==> config.mk <==
export PLATFORM = ihp-sg13g2
export DESIGN_NAME = hazard_ctrl_flat
export DESIGN_NICKNAME = d
export VERILOG_FILES = /design/src/rtl/hazard_ctrl_if.sv /design/src/rtl/hazard_ctrl.sv /design/src/flat_wrapper.sv
export SDC_FILE = /design/constraint.sdc
export NUM_CORES = 1
export LEC_CHECK = 0
export ABC_AREA = 1
export BUFFER_PORTS_ARGS = -buffer_cell sg13g2_buf_2
export CELL_PAD_IN_SITES_DETAIL_PLACEMENT = 0
export CELL_PAD_IN_SITES_GLOBAL_PLACEMENT = 1
export CORE_MARGIN = 25
export CORE_UTILIZATION = 35
export CTS_CLUSTER_SIZE = 7
export DETAILED_ROUTE_END_ITERATION = 10
export GPL_TIMING_DRIVEN = 0
export MAX_ROUTING_LAYER = Metal4
export PLACE_DENSITY_LB_ADDON = 0.1
export SYNTH_ARGS = -nofsm -noshare
export SYNTH_HDL_FRONTEND = slang
export SYNTH_SLANG_ARGS = --single-unit
==> constraint.sdc <==
create_clock -name clk -period 2.78 [get_ports clk]
set_input_delay 0 -clock clk [delete_from_list [all_inputs] [get_ports clk]]
set_output_delay 0 -clock clk [all_outputs]
set_load 0.01 [all_outputs]
==> src/rtl/hazard_ctrl_if.sv <==
// hazard_ctrl_if: pipeline stage fields in, stall/flush/forward controls and DRAM handshake out.
interface hazard_ctrl_if #(parameter int CNT_W = 32);
    logic [4:0] ID_rs1, ID_rs2, EX_rs1, EX_rs2, EX_wR, MEM_wR, WB_wR;
    logic ID_rs1_used, ID_rs2_used, EX_rf_we, EX_br_taken, MEM_rf_we, MEM_mem_req, WB_rf_we, dram_ack;
    logic [1:0] EX_rf_wsel, MEM_rf_wsel;
    logic dram_req, pc_stall, if_id_stall, if_id_flush, id_ex_stall, id_ex_flush, ex_mem_stall;
    logic mem_wb_bubble, mem_timeout;
    logic [1:0] fwd_a, fwd_b;
    logic [CNT_W-1:0] stall_cnt;
    modport master (
        output ID_rs1, ID_rs2, ID_rs1_used, ID_rs2_used, EX_rs1, EX_rs2, EX_wR, EX_rf_we, EX_rf_wsel,
               EX_br_taken, MEM_wR, MEM_rf_we, MEM_rf_wsel, MEM_mem_req, WB_wR, WB_rf_we, dram_ack,
        input  dram_req, pc_stall, if_id_stall, if_id_flush, id_ex_stall, id_ex_flush, ex_mem_stall,
               mem_wb_bubble, fwd_a, fwd_b, mem_timeout, stall_cnt
    );
    modport slave (
        input  ID_rs1, ID_rs2, ID_rs1_used, ID_rs2_used, EX_rs1, EX_rs2, EX_wR, EX_rf_we, EX_rf_wsel,
               EX_br_taken, MEM_wR, MEM_rf_we, MEM_rf_wsel, MEM_mem_req, WB_wR, WB_rf_we, dram_ack,
        output dram_req, pc_stall, if_id_stall, if_id_flush, id_ex_stall, id_ex_flush, ex_mem_stall,
               mem_wb_bubble, fwd_a, fwd_b, mem_timeout, stall_cnt
    );
endinterface

==> src/rtl/hazard_ctrl.sv <==
// hazard_ctrl: 5-stage pipeline stall/flush/forward sequencer with a DRAM wait FSM,
// saturating stall-cycle counter and sticky memory-timeout flag.
module hazard_ctrl #(
    parameter logic [1:0] WSEL_DRAM = 2'b01,
    parameter int          TIMEOUT   = 64,
    parameter int          CNT_W     = 32
) (
    input logic          clk,
    input logic          rst,
    hazard_ctrl_if.slave bus
);
    localparam int WW = $clog2(TIMEOUT);
    typedef enum logic {IDLE, MEM_WAIT} state_e;
    state_e            state_q, state_d;
    logic [WW-1:0]     wait_q, wait_d;
    logic              timeout_q, timeout_d;
    logic [CNT_W-1:0]  cnt_q, cnt_d;
    logic              freeze, load_use, stall;
    always_ff @(posedge clk or posedge rst)
        if (rst) begin
            state_q   <= IDLE;
            wait_q    <= '0;
            timeout_q <= 1'b0;
            cnt_q     <= '0;
        end else begin
            state_q   <= state_d;
            wait_q    <= wait_d;
            timeout_q <= timeout_d;
            cnt_q     <= cnt_d;
        end
    always_comb begin
        freeze = (state_q == IDLE && bus.MEM_mem_req) || (state_q == MEM_WAIT && !bus.dram_ack);
        load_use = bus.EX_rf_we && bus.EX_rf_wsel == WSEL_DRAM && bus.EX_wR != 5'd0 &&
                   ((bus.ID_rs1_used && bus.ID_rs1 == bus.EX_wR) || (bus.ID_rs2_used && bus.ID_rs2 == bus.EX_wR));
        // A taken branch makes the ID instruction wrong-path, so its load-use stall is moot.
        stall = freeze || (load_use && !bus.EX_br_taken);
        state_d = state_q == IDLE ? (bus.MEM_mem_req ? MEM_WAIT : IDLE) : (bus.dram_ack ? IDLE : MEM_WAIT);
        wait_d = state_q == IDLE ? '0 : (wait_q == WW'(TIMEOUT - 1) ? wait_q : wait_q + 1'b1);
        timeout_d = timeout_q || (state_q == MEM_WAIT && !bus.dram_ack && wait_q == WW'(TIMEOUT - 1));
        cnt_d = (stall && !(&cnt_q)) ? cnt_q + 1'b1 : cnt_q;
    end
    assign bus.dram_req      = state_q == MEM_WAIT;
    assign bus.pc_stall      = stall;
    assign bus.if_id_stall   = stall;
    assign bus.if_id_flush   = !freeze && bus.EX_br_taken;
    assign bus.id_ex_stall   = freeze;
    assign bus.id_ex_flush   = !freeze && (bus.EX_br_taken || load_use);
    assign bus.ex_mem_stall  = freeze;
    assign bus.mem_wb_bubble = freeze;
    assign bus.mem_timeout   = timeout_q;
    assign bus.stall_cnt     = cnt_q;
    // Loads in MEM have no data yet, so only non-DRAM results forward from EX/MEM.
    assign bus.fwd_a = (bus.MEM_rf_we && bus.MEM_wR != 5'd0 && bus.MEM_wR == bus.EX_rs1 && bus.MEM_rf_wsel != WSEL_DRAM) ? 2'b01 :
                       (bus.WB_rf_we && bus.WB_wR != 5'd0 && bus.WB_wR == bus.EX_rs1) ? 2'b10 : 2'b00;
    assign bus.fwd_b = (bus.MEM_rf_we && bus.MEM_wR != 5'd0 && bus.MEM_wR == bus.EX_rs2 && bus.MEM_rf_wsel != WSEL_DRAM) ? 2'b01 :
                       (bus.WB_rf_we && bus.WB_wR != 5'd0 && bus.WB_wR == bus.EX_rs2) ? 2'b10 : 2'b00;
endmodule

==> src/flat_wrapper.sv <==
// flat-port wrapper written by rule: the top's interface ports become plain ports
module hazard_ctrl_flat 
#(
    parameter logic [1:0] WSEL_DRAM = 2'b01,
    parameter int          TIMEOUT   = 64,
    parameter int          CNT_W     = 32
)
  (clk, rst, bus_ID_rs1, bus_ID_rs2, bus_ID_rs1_used, bus_ID_rs2_used, bus_EX_rs1, bus_EX_rs2, bus_EX_wR, bus_EX_rf_we, bus_EX_rf_wsel, bus_EX_br_taken, bus_MEM_wR, bus_MEM_rf_we, bus_MEM_rf_wsel, bus_MEM_mem_req, bus_WB_wR, bus_WB_rf_we, bus_dram_ack, bus_dram_req, bus_pc_stall, bus_if_id_stall, bus_if_id_flush, bus_id_ex_stall, bus_id_ex_flush, bus_ex_mem_stall, bus_mem_wb_bubble, bus_fwd_a, bus_fwd_b, bus_mem_timeout, bus_stall_cnt);
  hazard_ctrl_if #(.CNT_W(CNT_W)) bus_i ();
  input logic clk;
  input logic rst;
  input wire logic [$bits(bus_i.ID_rs1)-1:0] bus_ID_rs1;
  input wire logic [$bits(bus_i.ID_rs2)-1:0] bus_ID_rs2;
  input wire logic [$bits(bus_i.ID_rs1_used)-1:0] bus_ID_rs1_used;
  input wire logic [$bits(bus_i.ID_rs2_used)-1:0] bus_ID_rs2_used;
  input wire logic [$bits(bus_i.EX_rs1)-1:0] bus_EX_rs1;
  input wire logic [$bits(bus_i.EX_rs2)-1:0] bus_EX_rs2;
  input wire logic [$bits(bus_i.EX_wR)-1:0] bus_EX_wR;
  input wire logic [$bits(bus_i.EX_rf_we)-1:0] bus_EX_rf_we;
  input wire logic [$bits(bus_i.EX_rf_wsel)-1:0] bus_EX_rf_wsel;
  input wire logic [$bits(bus_i.EX_br_taken)-1:0] bus_EX_br_taken;
  input wire logic [$bits(bus_i.MEM_wR)-1:0] bus_MEM_wR;
  input wire logic [$bits(bus_i.MEM_rf_we)-1:0] bus_MEM_rf_we;
  input wire logic [$bits(bus_i.MEM_rf_wsel)-1:0] bus_MEM_rf_wsel;
  input wire logic [$bits(bus_i.MEM_mem_req)-1:0] bus_MEM_mem_req;
  input wire logic [$bits(bus_i.WB_wR)-1:0] bus_WB_wR;
  input wire logic [$bits(bus_i.WB_rf_we)-1:0] bus_WB_rf_we;
  input wire logic [$bits(bus_i.dram_ack)-1:0] bus_dram_ack;
  output wire logic [$bits(bus_i.dram_req)-1:0] bus_dram_req;
  output wire logic [$bits(bus_i.pc_stall)-1:0] bus_pc_stall;
  output wire logic [$bits(bus_i.if_id_stall)-1:0] bus_if_id_stall;
  output wire logic [$bits(bus_i.if_id_flush)-1:0] bus_if_id_flush;
  output wire logic [$bits(bus_i.id_ex_stall)-1:0] bus_id_ex_stall;
  output wire logic [$bits(bus_i.id_ex_flush)-1:0] bus_id_ex_flush;
  output wire logic [$bits(bus_i.ex_mem_stall)-1:0] bus_ex_mem_stall;
  output wire logic [$bits(bus_i.mem_wb_bubble)-1:0] bus_mem_wb_bubble;
  output wire logic [$bits(bus_i.fwd_a)-1:0] bus_fwd_a;
  output wire logic [$bits(bus_i.fwd_b)-1:0] bus_fwd_b;
  output wire logic [$bits(bus_i.mem_timeout)-1:0] bus_mem_timeout;
  output wire logic [$bits(bus_i.stall_cnt)-1:0] bus_stall_cnt;
  assign bus_i.ID_rs1 = bus_ID_rs1;
  assign bus_i.ID_rs2 = bus_ID_rs2;
  assign bus_i.ID_rs1_used = bus_ID_rs1_used;
  assign bus_i.ID_rs2_used = bus_ID_rs2_used;
  assign bus_i.EX_rs1 = bus_EX_rs1;
  assign bus_i.EX_rs2 = bus_EX_rs2;
  assign bus_i.EX_wR = bus_EX_wR;
  assign bus_i.EX_rf_we = bus_EX_rf_we;
  assign bus_i.EX_rf_wsel = bus_EX_rf_wsel;
  assign bus_i.EX_br_taken = bus_EX_br_taken;
  assign bus_i.MEM_wR = bus_MEM_wR;
  assign bus_i.MEM_rf_we = bus_MEM_rf_we;
  assign bus_i.MEM_rf_wsel = bus_MEM_rf_wsel;
  assign bus_i.MEM_mem_req = bus_MEM_mem_req;
  assign bus_i.WB_wR = bus_WB_wR;
  assign bus_i.WB_rf_we = bus_WB_rf_we;
  assign bus_i.dram_ack = bus_dram_ack;
  assign bus_dram_req = bus_i.dram_req;
  assign bus_pc_stall = bus_i.pc_stall;
  assign bus_if_id_stall = bus_i.if_id_stall;
  assign bus_if_id_flush = bus_i.if_id_flush;
  assign bus_id_ex_stall = bus_i.id_ex_stall;
  assign bus_id_ex_flush = bus_i.id_ex_flush;
  assign bus_ex_mem_stall = bus_i.ex_mem_stall;
  assign bus_mem_wb_bubble = bus_i.mem_wb_bubble;
  assign bus_fwd_a = bus_i.fwd_a;
  assign bus_fwd_b = bus_i.fwd_b;
  assign bus_mem_timeout = bus_i.mem_timeout;
  assign bus_stall_cnt = bus_i.stall_cnt;
  hazard_ctrl #(.WSEL_DRAM(WSEL_DRAM), .TIMEOUT(TIMEOUT), .CNT_W(CNT_W)) u_core (.clk(clk), .rst(rst), .bus(bus_i));
endmodule
# --- Word-level counts from Yosys, hierarchy flattened ---
# Index checks and enable logic that the tools add are counted.
# W data, S select, Z words.
totals:
  register_bits: 40
  inputBits: 49
  output_inout_bits: 45
  wordCells: 59
classes:
  addsub: 2
  eq_ne: 10
  n_mux: 9
  n_bitwise: 1
  reduce_logical: 33
ops:
  columns: ["cell", "n"]
  rows:
  - ["$add A32 B1 Y32 const B", 1]
  - ["$reduce_and A32 Y1", 1]
  - ["$eq A5 B5 Y1", 6]
  - ["$logic_and A1 B1 Y1", 20]
  - ["$reduce_bool A5 Y1", 3]
  - ["$mux W6", 2]
  - ["$mux W2", 4]
  - ["$add A6 B1 Y6 const B", 1]
  - ["$eq A6 B6 Y1 const B", 1]
  - ["$logic_or A1 B1 Y1", 5]
  - ["$logic_not A1 Y1", 4]
  - ["$mux W1", 3]
  - ["$eq A2 B1 Y1 const B", 1]
  - ["$ne A2 B1 Y1 const B", 1]
  - ["$ne A2 B2 Y1 const B", 1]
  - ["$not A1 Y1", 1]

# --- Depth between registers and ports, before layout ---
# Gate-level depths: netlist (run 1).
logic_depth:
  ltp_word: 7
  mapped_depth: 16
  ltp_nobuf: 15

# --- Least setup slack after synthesis (run 1) ---
# Ideal clock, no wire load.
synth_timing:
  path_kind: "register to register"
  startpoint: "reg u_core.cnt_q[0] (netlist: u_core.bus.stall_cnt[0])"
  endpoint: "reg u_core.cnt_q[28] (netlist: u_core.bus.stall_cnt[28])"
  t_arrival_ns: 2.357
  required_ns: 2.663
  slack_ns: 0.305
  stages_incl_launch_ff: 17
  synth_period_minus_slack_ns: 2.475
  cell_sequence: "dfrbpq_1 nand2_2 nor3_2 nand4_1 nor3_2 nand4_1 nor3_2 nand4_1 nor3_2 nand4_1 nor3_2 nand4_1 buf_2 nand2_2 buf_8 nand2_1 nand2_1"
synth_via:
  elab_chain_len: 3
  word_cells_on_any_way: 4
  classes_between: "add/sub: 1; reduce/logical: 3"
synth_rtl:
  columns: ["item", "line_no", "rtl"]
  rows:
  - ["start, declared", "hazard_ctrl.sv:17", "logic [CNT_W-1:0] cnt_q, cnt_d;"]
  - ["start signal, assigned", "hazard_ctrl.sv:29", "cnt_q <= cnt_d;"]
  - ["branches (longest 3 deep; another with $add A32 B1 Y32)", null, null]
# Several ways; the timed one is not identified.
# A chain may end at the register's enable or synchronous reset.

# --- Worst setup path after layout (run 1) ---
# Ends and elaborated chain as after synthesis.

==> impl_metrics.ini, run 1 <==
[outcome]
status = finished, final reports clean

[critical_path]
critPathTopFamily = simple AND/OR/NAND/NOR gates
critPathCaptureType = flip-flop
path_max_fanout = 8
path_cells = nand2_2 -> nor3_2 -> nand4_1 -> nor3_2 -> nand4_1 -> nor3_2 -> nand4_1 -> buf_2 -> nor3_2 -> nand4_1 -> buf_2 -> nor3_2 -> nand4_1 -> buf_4 -> nand2_2 -> buf_8 -> buf_2 -> nand2_1 -> nand2_1
critPathLaunchType = flip-flop
crit_slowest_cell = dfrbpq_2
path_buf_inv = 5
crit_required_ns = 2.89
reg2reg_slack_ns = 0.22
critical_path_arrival_ns = 2.67
critical-path-max-stage-delay_ns = 0.23
path_class = flip-flop to flip-flop

[clock_network]
cts_buffers = 9
clk_pin_slew_ns = 0.04
h-tree-depth = 3
worstSkewPairLatency_ns = 0.23
cts-root-buf = buf_4
cts_tree = built
cts.sinks = 40
cts_buffer_depth = 2

[grt]
grt_antenna_before_repair = 0
overflow = 0
grt_max_degree = 9
grt_pass1_vias = 2677
grtUsageTotal_pct = 7.88
grt_first_pass_wirelength_mm = 17.8

[timing]
hold_viol_final = 0
period_share_pct = 92.0
finalSetupViolations = 0
setup_ws_ns = 0.223
skew_ns = 0.00439
worstMarginPinSlew_ns = 0.339
period_minus_slack_ns = 2.56
relSlewSlack_pct = 86.5
drv_slew = 0
fmax_mhz = 391
drv_fanout = 0

[floorplan]
start_util_pct = 36.0
rows = 30
die-area_um2 = 27600
die_y_um = 166
io_pins = 94
die_x_um = 166
tap-cell-count = 0
core_area_um2 = 13100

[place]
dp_hpwl_mm = 9.09
place.gp.congestion = 0.680
portBuffers = 93
dpl_worst_slack_ns = -0.481
dp_cells = 447

[route]
drtPass1Iterations = 4
routed_wl_mm = 11.5
drcViolationCount = 0
antenna_left = 0
drtIter0Drc = 110
viasPerCell = 5.20
vias = 2442
wl_per_cell_um = 24.4

[synthesis]
synth_cells = 338
postSynthAreaPerCell_um2 = 14.0
synth_comb_area_leader = simple AND/OR/NAND/NOR gates
synth-compound-area-share_pct = 5.23
synth-simple-area-share_pct = 31.9
ys_seq_area_share_pct = 41.5
yosys_warnings = 1
synth_fp_nets = 387
synth-main-ff-cell = dfrbpq_1
synthMuxAreaShare_pct = 0
synth_xor_area_share_pct = 14.1
ys_seq_elements = 40
synthDistinctLibCells = 24
syn_area_um2 = 4720

[cells_and_area]
synthToLayoutAreaGrowth_pct = 26.0
fin_nets = 521
drive_gt1_share_pct = 26.4
n_antenna_cell = 0
n_fill_cell = 850
finalNonFillerCells = 470

[run]
cap_violations = 0

[power_and_ir_drop]
intPower_w = 0.00106
p_sw_w = 0.000278
clockPowerShare_pct = 18.7
p_comb_share_pct = 17.1
pwr-share-seq_pct = 64.2
swShare_pct = 20.8
p_per_area_nw_per_um2 = 225
p_leak_nw = 469
ir_drop_mv = 3.99

[min_path]
hold_class = primary input to flip-flop
-- routing by layer --
layer / share of wire, % / GRT usage [%] / vias to the layer above / wire length, um
Metal4: 0.61 / 0 / 0 / 70
Metal2: 53 / 13.7 / 1039 / 6090
Metal1: - / - / 1385 / -
Metal3: 46 / 9.46 / 18 / 5330
Metal5: 0 / - / - / 0
-- worst paths after layout --
| path | start | end | depth (start not counted) |
|---|---|---|---|
| worst max-delay path | u_core.bus.stall_cnt[0]$_DFFE_PP0P_ | u_core.bus.stall_cnt[28]$_DFFE_PP0P_ | 19 |
| worst min-delay path | bus_MEM_mem_req | u_core.bus.dram_req$_DFF_PP0_ | 3 |
| worst max register to register | u_core.bus.stall_cnt[0]$_DFFE_PP0P_ | u_core.bus.stall_cnt[28]$_DFFE_PP0P_ | 19 |
| worst min register to register | u_core.bus.mem_timeout$_DFF_PP0_ | u_core.bus.mem_timeout$_DFF_PP0_ | 1 |
| max in group asynchronous | rst | u_core.bus.stall_cnt[27]$_DFFE_PP0P_ | 4 |
| min in group asynchronous | rst | u_core.bus.stall_cnt[31]$_DFFE_PP0P_ | 3 |
-- logic make-up (layout without fill, tap and decap cells) --
logic type | after synthesis | in the layout
compound gates | 26 | 26
xor+xnor | 46 | 46
buf+inv | 48 | 180
flops | 40 | 40
simple gates | 178 | 178
-- registers in the layout, summed over array words and instances (netlist names) --
| register | cells |
|---|---|
| u_core.bus.mem_timeout | 1 |
| u_core.bus.stall_cnt | 32 |
| u_core.wait_q | 6 |
| u_core.bus.dram_req | 1 |
-- timing repair --
action,in CTS,in global routing
hold buffers,1,0
setup endpoints to repair,32,31
endpoints found under the hold margin,1,0
gates resized for setup,1,7
pin swaps,6,8
setup buffers,8,5
gates cloned,0,0
-- power groups by stage --
stage	clock, W	sequential [W]	combinational (W)
3_3_place_gp	0	0.000866	0.000219
5_1_grt	0.000282	0.000864	0.000260
3_5_place_dp	0	0.000865	0.000229
6_report	0.000251	0.000859	0.000229
2_1_floorplan	0	0.000866	0.000122
4_1_cts	0.000265	0.000855	0.000231
-- worst reg2reg max path: cells and delay by family (launching register included) --
kind,cells,stage delay (ns)
and+or+nand+nor,14,1.65
buffers and inverters,5,0.58
DFF,1,0.23
-- layout make-up --
| cell class | count | area, um^2 | area share (%) |
|---|---|---|---|
| flip-flops and latches | 40 | 1970 | 33.0 |
| multi-input cells | 250 | 2420 | 40.7 |
| repair buffers | 123 | 1090 | 18.2 |
| inverters | 35 | 191 | 3.20 |
| clock buffers | 9 | 131 | 2.20 |
| plain buffers | 13 | 156 | 2.62 |
-- Yosys cell counts, types with 5 or more instances --
cell	n	area [um^2]
nand2_1	82	595
dfrbpq_1	40	1960
nand3_1	37	336
inv_1	35	191
xnor2_1	23	334
xor2_1	23	334
nor2_1	19	138
a21oi_1	15	136
nand4_1	12	131
o21ai_1	8	72.6
nor2b_1	7	63.5
buf_1	6	43.5
nor3_1	5	45.4
nor3_2	5	81.6
-- placed cells by master, fill, tap and decap left out, drive strengths merged, types with 3 or more instances in the layout --
cell type  instances
nand4             12
dfrbpq            40
o21ai              8
nor4               4
nand2             84
nor2b              7
inv               35
nor3              10
buf              144
a21oi             15
nor2              19
xor2              23
nand2b             3
xnor2             23
nand3             37
-- through the flow --
stage               TNS [ns]  instance area, um^2  power [W]  hold slack, ns  util (%)
global placement       -7.36                 5560    0.00109           0.232      42.4
global route         -0.0195                 5950    0.00141           0.116      45.3
detailed placement    -13.32                 5680    0.00109           0.237      43.3
finish                     0                 5950    0.00134          0.0782      45.3
floorplan                  0                 4720   0.000988          0.0867         -
CTS                        0                 5890    0.00135          0.0767      44.9
No activity file was read; power rests on OpenSTA's default activity.
==> run 2: changes to the inputs <==
clock period = 2.7 ns   (was 2.78 ns; I/O delays follow)
==> impl_metrics.ini, run 2 (synthesis results as in run 1) <==
[route]
wl_per_cell_um = 24.0
vias = 2502
drtIter0Drc = 108
drtPass1Iterations = 4
drcViolationCount = 0
routed_wl_mm = 11.6
antenna_left = 0
viasPerCell = 5.17

[critical_path]
timing.rr.end = u_core.bus.stall_cnt[18]$_DFFE_PP0P_
reg2reg_slack_ns = 0.20
reg2regPathDepth = 21
critical_path_arrival_ns = 2.61
r2r-start = u_core.bus.stall_cnt[0]$_DFFE_PP0P_
path_max_fanout = 6
path_class = flip-flop to flip-flop
crit_required_ns = 2.81
critPathCaptureType = flip-flop
critPathLaunchType = flip-flop

[timing]
timing.hold.ws_ns = 0.0777
finalSetupViolations = 0
drv_fanout = 0
worstMarginPinSlew_ns = 0.344
fmax_mhz = 400
drv_slew = 0
period_share_pct = 92.6
period_minus_slack_ns = 2.50
relSlewSlack_pct = 86.3
skew_ns = 0.00400
hold_viol_final = 0

[clock_network]
cts_buffer_depth = 2
worstSkewPairLatency_ns = 0.23
cts_buffers = 9
cts_tree = built
cts-root-buf = buf_4
clk_pin_slew_ns = 0.04
cts.sinks = 40
h-tree-depth = 3

[place]
placed_area_um2 = 5680
dp_cells = 447
place.gp.congestion = 0.680
dp_hpwl_mm = 9.09
portBuffers = 93

[min_path]
hold_class = primary input to flip-flop
min_to = u_core.bus.dram_req$_DFF_PP0_
hold_path_depth = 3
min-delay-start = bus_MEM_mem_req

[floorplan]
die-area_um2 = 27600
start_util_pct = 36.0
tap-cell-count = 0
rows = 30
io_pins = 94
core_area_um2 = 13100
die_y_um = 166
die_x_um = 166

[grt]
grt_antenna_before_repair = 0
use_metal2_pct = 13.7
grtUsageTotal_pct = 7.88
gr-usage-metal4_pct = 0
overflow = 0
grt_max_degree = 9
grt_pass1_vias = 2681
grt_first_pass_wirelength_mm = 17.9
grtUsagemetal3_pct = 9.46
grt-busiest-layer = Metal2

[power_and_ir_drop]
p_per_area_nw_per_um2 = 231
p_leak_nw = 462
ir_drop_mv = 3.91

[cells_and_area]
largest_reg_flops = 32
fin_nets = 535
final_common_cell = buf_2
synthToLayoutAreaGrowth_pct = 28.6
final_area_um2 = 6070
n_antenna_cell = 0
finalNonFillerCells = 484
final_cell_mix = buf_2, nand2_1, buf_1, nand3_1, dfrbpq_1
fin_util_pct = 46.3
drive_gt1_share_pct = 25.8

[run]
cap_violations = 0

[outcome]
status = finished, final reports clean
-- run 2: cell count changes in the layout (fill, tap and decap cells not counted), sizes merged --
cell	previous run	this run
buf	144	158
-- run 2: worst max path at each step --
| stage | startpoint | end | slack (ns) | depth (start not counted) |
|---|---|---|---|---|
| after floorplan | u_core.bus.stall_cnt[0]$_DFFE_PP0P_ | u_core.bus.stall_cnt[28]$_DFFE_PP0P_ | 0.23 | 16 |
| after global placement | u_core.bus.stall_cnt[0]$_DFFE_PP0P_ | u_core.bus.stall_cnt[28]$_DFFE_PP0P_ | -0.32 | 16 |
| after detailed placement | u_core.bus.stall_cnt[0]$_DFFE_PP0P_ | u_core.bus.stall_cnt[21]$_DFFE_PP0P_ | -0.56 | 17 |
| after CTS | u_core.bus.stall_cnt[0]$_DFFE_PP0P_ | u_core.bus.stall_cnt[20]$_DFFE_PP0P_ | 0.002 | 19 |
| after global routing | u_core.bus.stall_cnt[0]$_DFFE_PP0P_ | u_core.bus.stall_cnt[6]$_DFFE_PP0P_ | -0.02 | 18 |
| final | u_core.bus.stall_cnt[0]$_DFFE_PP0P_ | u_core.bus.stall_cnt[18]$_DFFE_PP0P_ | 0.20 | 21 |
-- run 2: critical path, cell delays in order, from the launching register on --
cell      delay (ns)
dfrbpq_2        0.22
nand2_2         0.08
nor3_2          0.14
nand4_1         0.17
nor3_2          0.13
nand4_1         0.16
nor3_2          0.12
nand4_1         0.12
buf_2           0.12
nor3_2          0.12
nand4_1         0.11
buf_2           0.12
nor3_2          0.11
nand4_1         0.15
buf_4           0.13
buf_1           0.07
buf_1           0.06
buf_1           0.06
buf_1           0.07
nand2_1         0.05
nand2_1         0.05
nand2_1         0.04
-- run 2: cell type report --
class,count,area (um^2)
clock buffer,9,131
sequential,40,1970
fill,846,7050
multi-input combinational,250,2420
timing repair buffer,137,1210
inverter,35,191
buffer,13,156
-- run 2: report_power, final --
group	total (W)	internal [W]	switching, W
sequential	0.000880	0.000856	0.0000236
combinational	0.000266	0.000132	0.000134
clock	0.000257	0.000122	0.000135
total	0.00140	0.00111	0.000292
-- run 2: timing repair --
item | 4_1_cts | 5_1_grt
resized for setup | 3 | 9
setup buffers | 8 | 19
hold buffers | 1 | 0
hold endpoints to repair | 1 | 0
endpoints found under the setup margin | 32 | 32
pin swaps | 6 | 11
-- run 2: through the flow --
stage          power [W]  worst slack (ns)  TNS, ns
2_1_floorplan    0.00102             0.225        0
3_3_place_gp     0.00112            -0.325    -9.91
3_5_place_dp     0.00113            -0.561   -15.88
4_1_cts          0.00139           0.00202        0
5_1_grt          0.00147           -0.0198   -0.106
6_report         0.00140             0.199        0
-- run 2: metal layers --
metal / wire length (um) / vias to the layer above
Metal1: - / 1413
Metal2: 6200 / 1074
Metal3: 5370 / 15
Metal4: 67 / 0
Metal5: 0 / -
==> run 3: changes to the inputs <==
clock period = 3.2 ns   (was 2.7 ns; I/O delays follow)
==> impl_metrics.ini, run 3 (synthesis results as in run 1) <==
[timing]
finalSetupTns_ns = 0
worstMarginPinSlew_ns = 0.344
fmax_mhz = 345
setup_ws_ns = 0.300
drv_fanout = 0
relSlewSlack_pct = 86.3
period_minus_slack_ns = 2.90
hold_viol_final = 0
period_share_pct = 90.6
drv_slew = 0
skew_ns = 0.00340
finalSetupViolations = 0

[cells_and_area]
final_common_cell = buf_2
largest_reg_flops = 32
drive_gt1_share_pct = 25.5
final_area_um2 = 5870
final_cell_mix = buf_2, nand2_1, dfrbpq_1, nand3_1, inv_1
n_antenna_cell = 0
synthToLayoutAreaGrowth_pct = 24.4
fin_util_pct = 44.8
fin_nets = 513

[critical_path]
crit_required_ns = 3.31
path_max_fanout = 8
critPathLaunchType = flip-flop
startpoint = u_core.bus.stall_cnt[0]$_DFFE_PP0P_
critPathCaptureType = flip-flop
r2r-start = u_core.bus.stall_cnt[0]$_DFFE_PP0P_
reg2reg_slack_ns = 0.30
path_class = flip-flop to flip-flop
critical_path_arrival_ns = 3.01

[floorplan]
io_pins = 94
core_area_um2 = 13100
rows = 30
die-area_um2 = 27600
die_x_um = 166
die_y_um = 166
tap-cell-count = 0
start_util_pct = 36.0

[route]
metal4_length_um = 78
routed_wl_mm = 11.2
metal2Wirelength_mm = 5.86
viasPerCell = 5.26
drtPass1Iterations = 4
drtIter0Drc = 112
metal3_length_mm = 5.31
antenna_left = 0
vias = 2429
wl_per_cell_um = 24.3
drcViolationCount = 0

[clock_network]
worstSkewPairLatency_ns = 0.23
cts_tree = built
cts-resized-gates = 0
clk_pin_slew_ns = 0.04
h-tree-depth = 3
cts_buffers = 9
cts-root-buf = buf_4
cts_buffer_depth = 2
cts.sinks = 40

[power_and_ir_drop]
total_power_w = 0.00115
p_per_area_nw_per_um2 = 197
ir_drop_mv = 2.90
p_leak_nw = 473

[grt]
grtUsageTotal_pct = 7.77
overflow = 0
grt_max_degree = 9
grt_pass1_vias = 2650
grt_antenna_before_repair = 0
grt_first_pass_wirelength_mm = 17.6

[place]
place.gp.congestion = 0.680
placed_area_um2 = 5680
dp_hpwl_mm = 9.09
portBuffers = 93
dpl_worst_slack_ns = -0.0607

[run]
cap_violations = 0

[min_path]
min-delay-start = bus_MEM_mem_req
hold_class = primary input to flip-flop

[outcome]
status = finished, final reports clean
## run 3: cell count changes in the layout (fill, tap and decap cells not counted)
cell	change
dfrbpq_2	-3
buf_8	-1
buf_1	-18
buf_4	-2
buf_2	-1
dfrbpq_1	+3
## run 3: cell type report
| cell class | instances | area, um^2 |
|---|---|---|
| inverters | 35 | 191 |
| multi-input cells | 250 | 2420 |
| fillers | 845 | 7250 |
| clock buffers | 9 | 131 |
| plain buffers | 13 | 151 |
| flip-flops and latches | 40 | 1960 |
| repair buffers | 115 | 1020 |
## run 3: worst max-delay path, stage by stage (launching register included)
cell	delay [ns]
dfrbpq_1	0.25
nand2_2	0.09
nor3_2	0.15
nand4_1	0.21
nor3_2	0.18
nand4_1	0.21
nor3_2	0.17
nand4_1	0.16
buf_4	0.12
nor3_2	0.14
nand4_1	0.15
buf_2	0.11
nor3_2	0.09
nand4_1	0.12
buf_2	0.14
nand2_2	0.08
buf_8	0.10
buf_1	0.17
nand2_1	0.09
nand2_1	0.04
## run 3: routing by layer
layer | up-vias | track usage (%) | part of all wire [%]
Metal5 | - | - | 0
Metal4 | 0 | 0 | 0.69
Metal3 | 14 | 9.37 | 47
Metal2 | 1046 | 13.5 | 52
Metal1 | 1369 | - | -
## run 3: report_power, final
part / switching [W] / internal, W / total, W
Sequential: 0.0000235 / 0.000719 / 0.000743
Combinational: 0.000102 / 0.0000930 / 0.000196
Clock: 0.000113 / 0.000103 / 0.000216
Total: 0.000239 / 0.000915 / 0.00115
## run 3: stage by stage
step / instances / hold slack, ns
floorplan: 338 / 0.0867
global placement: 431 / 0.232
detailed placement: 447 / 0.237
CTS: 459 / 0.0767
global route: 462 / 0.116
finish: 462 / 0.0786
## run 3: final timing paths
| check | end | cells after the start |
|---|---|---|
| min in group asynchronous | u_core.bus.stall_cnt[31]$_DFFE_PP0P_ | 3 |
| max | u_core.bus.stall_cnt[20]$_DFFE_PP0P_ | 19 |
| min reg2reg | u_core.bus.mem_timeout$_DFF_PP0_ | 1 |
| max in group asynchronous | u_core.bus.stall_cnt[27]$_DFFE_PP0P_ | 4 |
| min | u_core.bus.dram_req$_DFF_PP0_ | 3 |
| max reg2reg | u_core.bus.stall_cnt[20]$_DFFE_PP0P_ | 19 |
## run 3: what timing repair did
action	CTS	global route
setup buffers	2	3
endpoints found under the hold margin	1	0
hold buffers	1	0
pin swaps	1	3
setup endpoints to repair	24	28
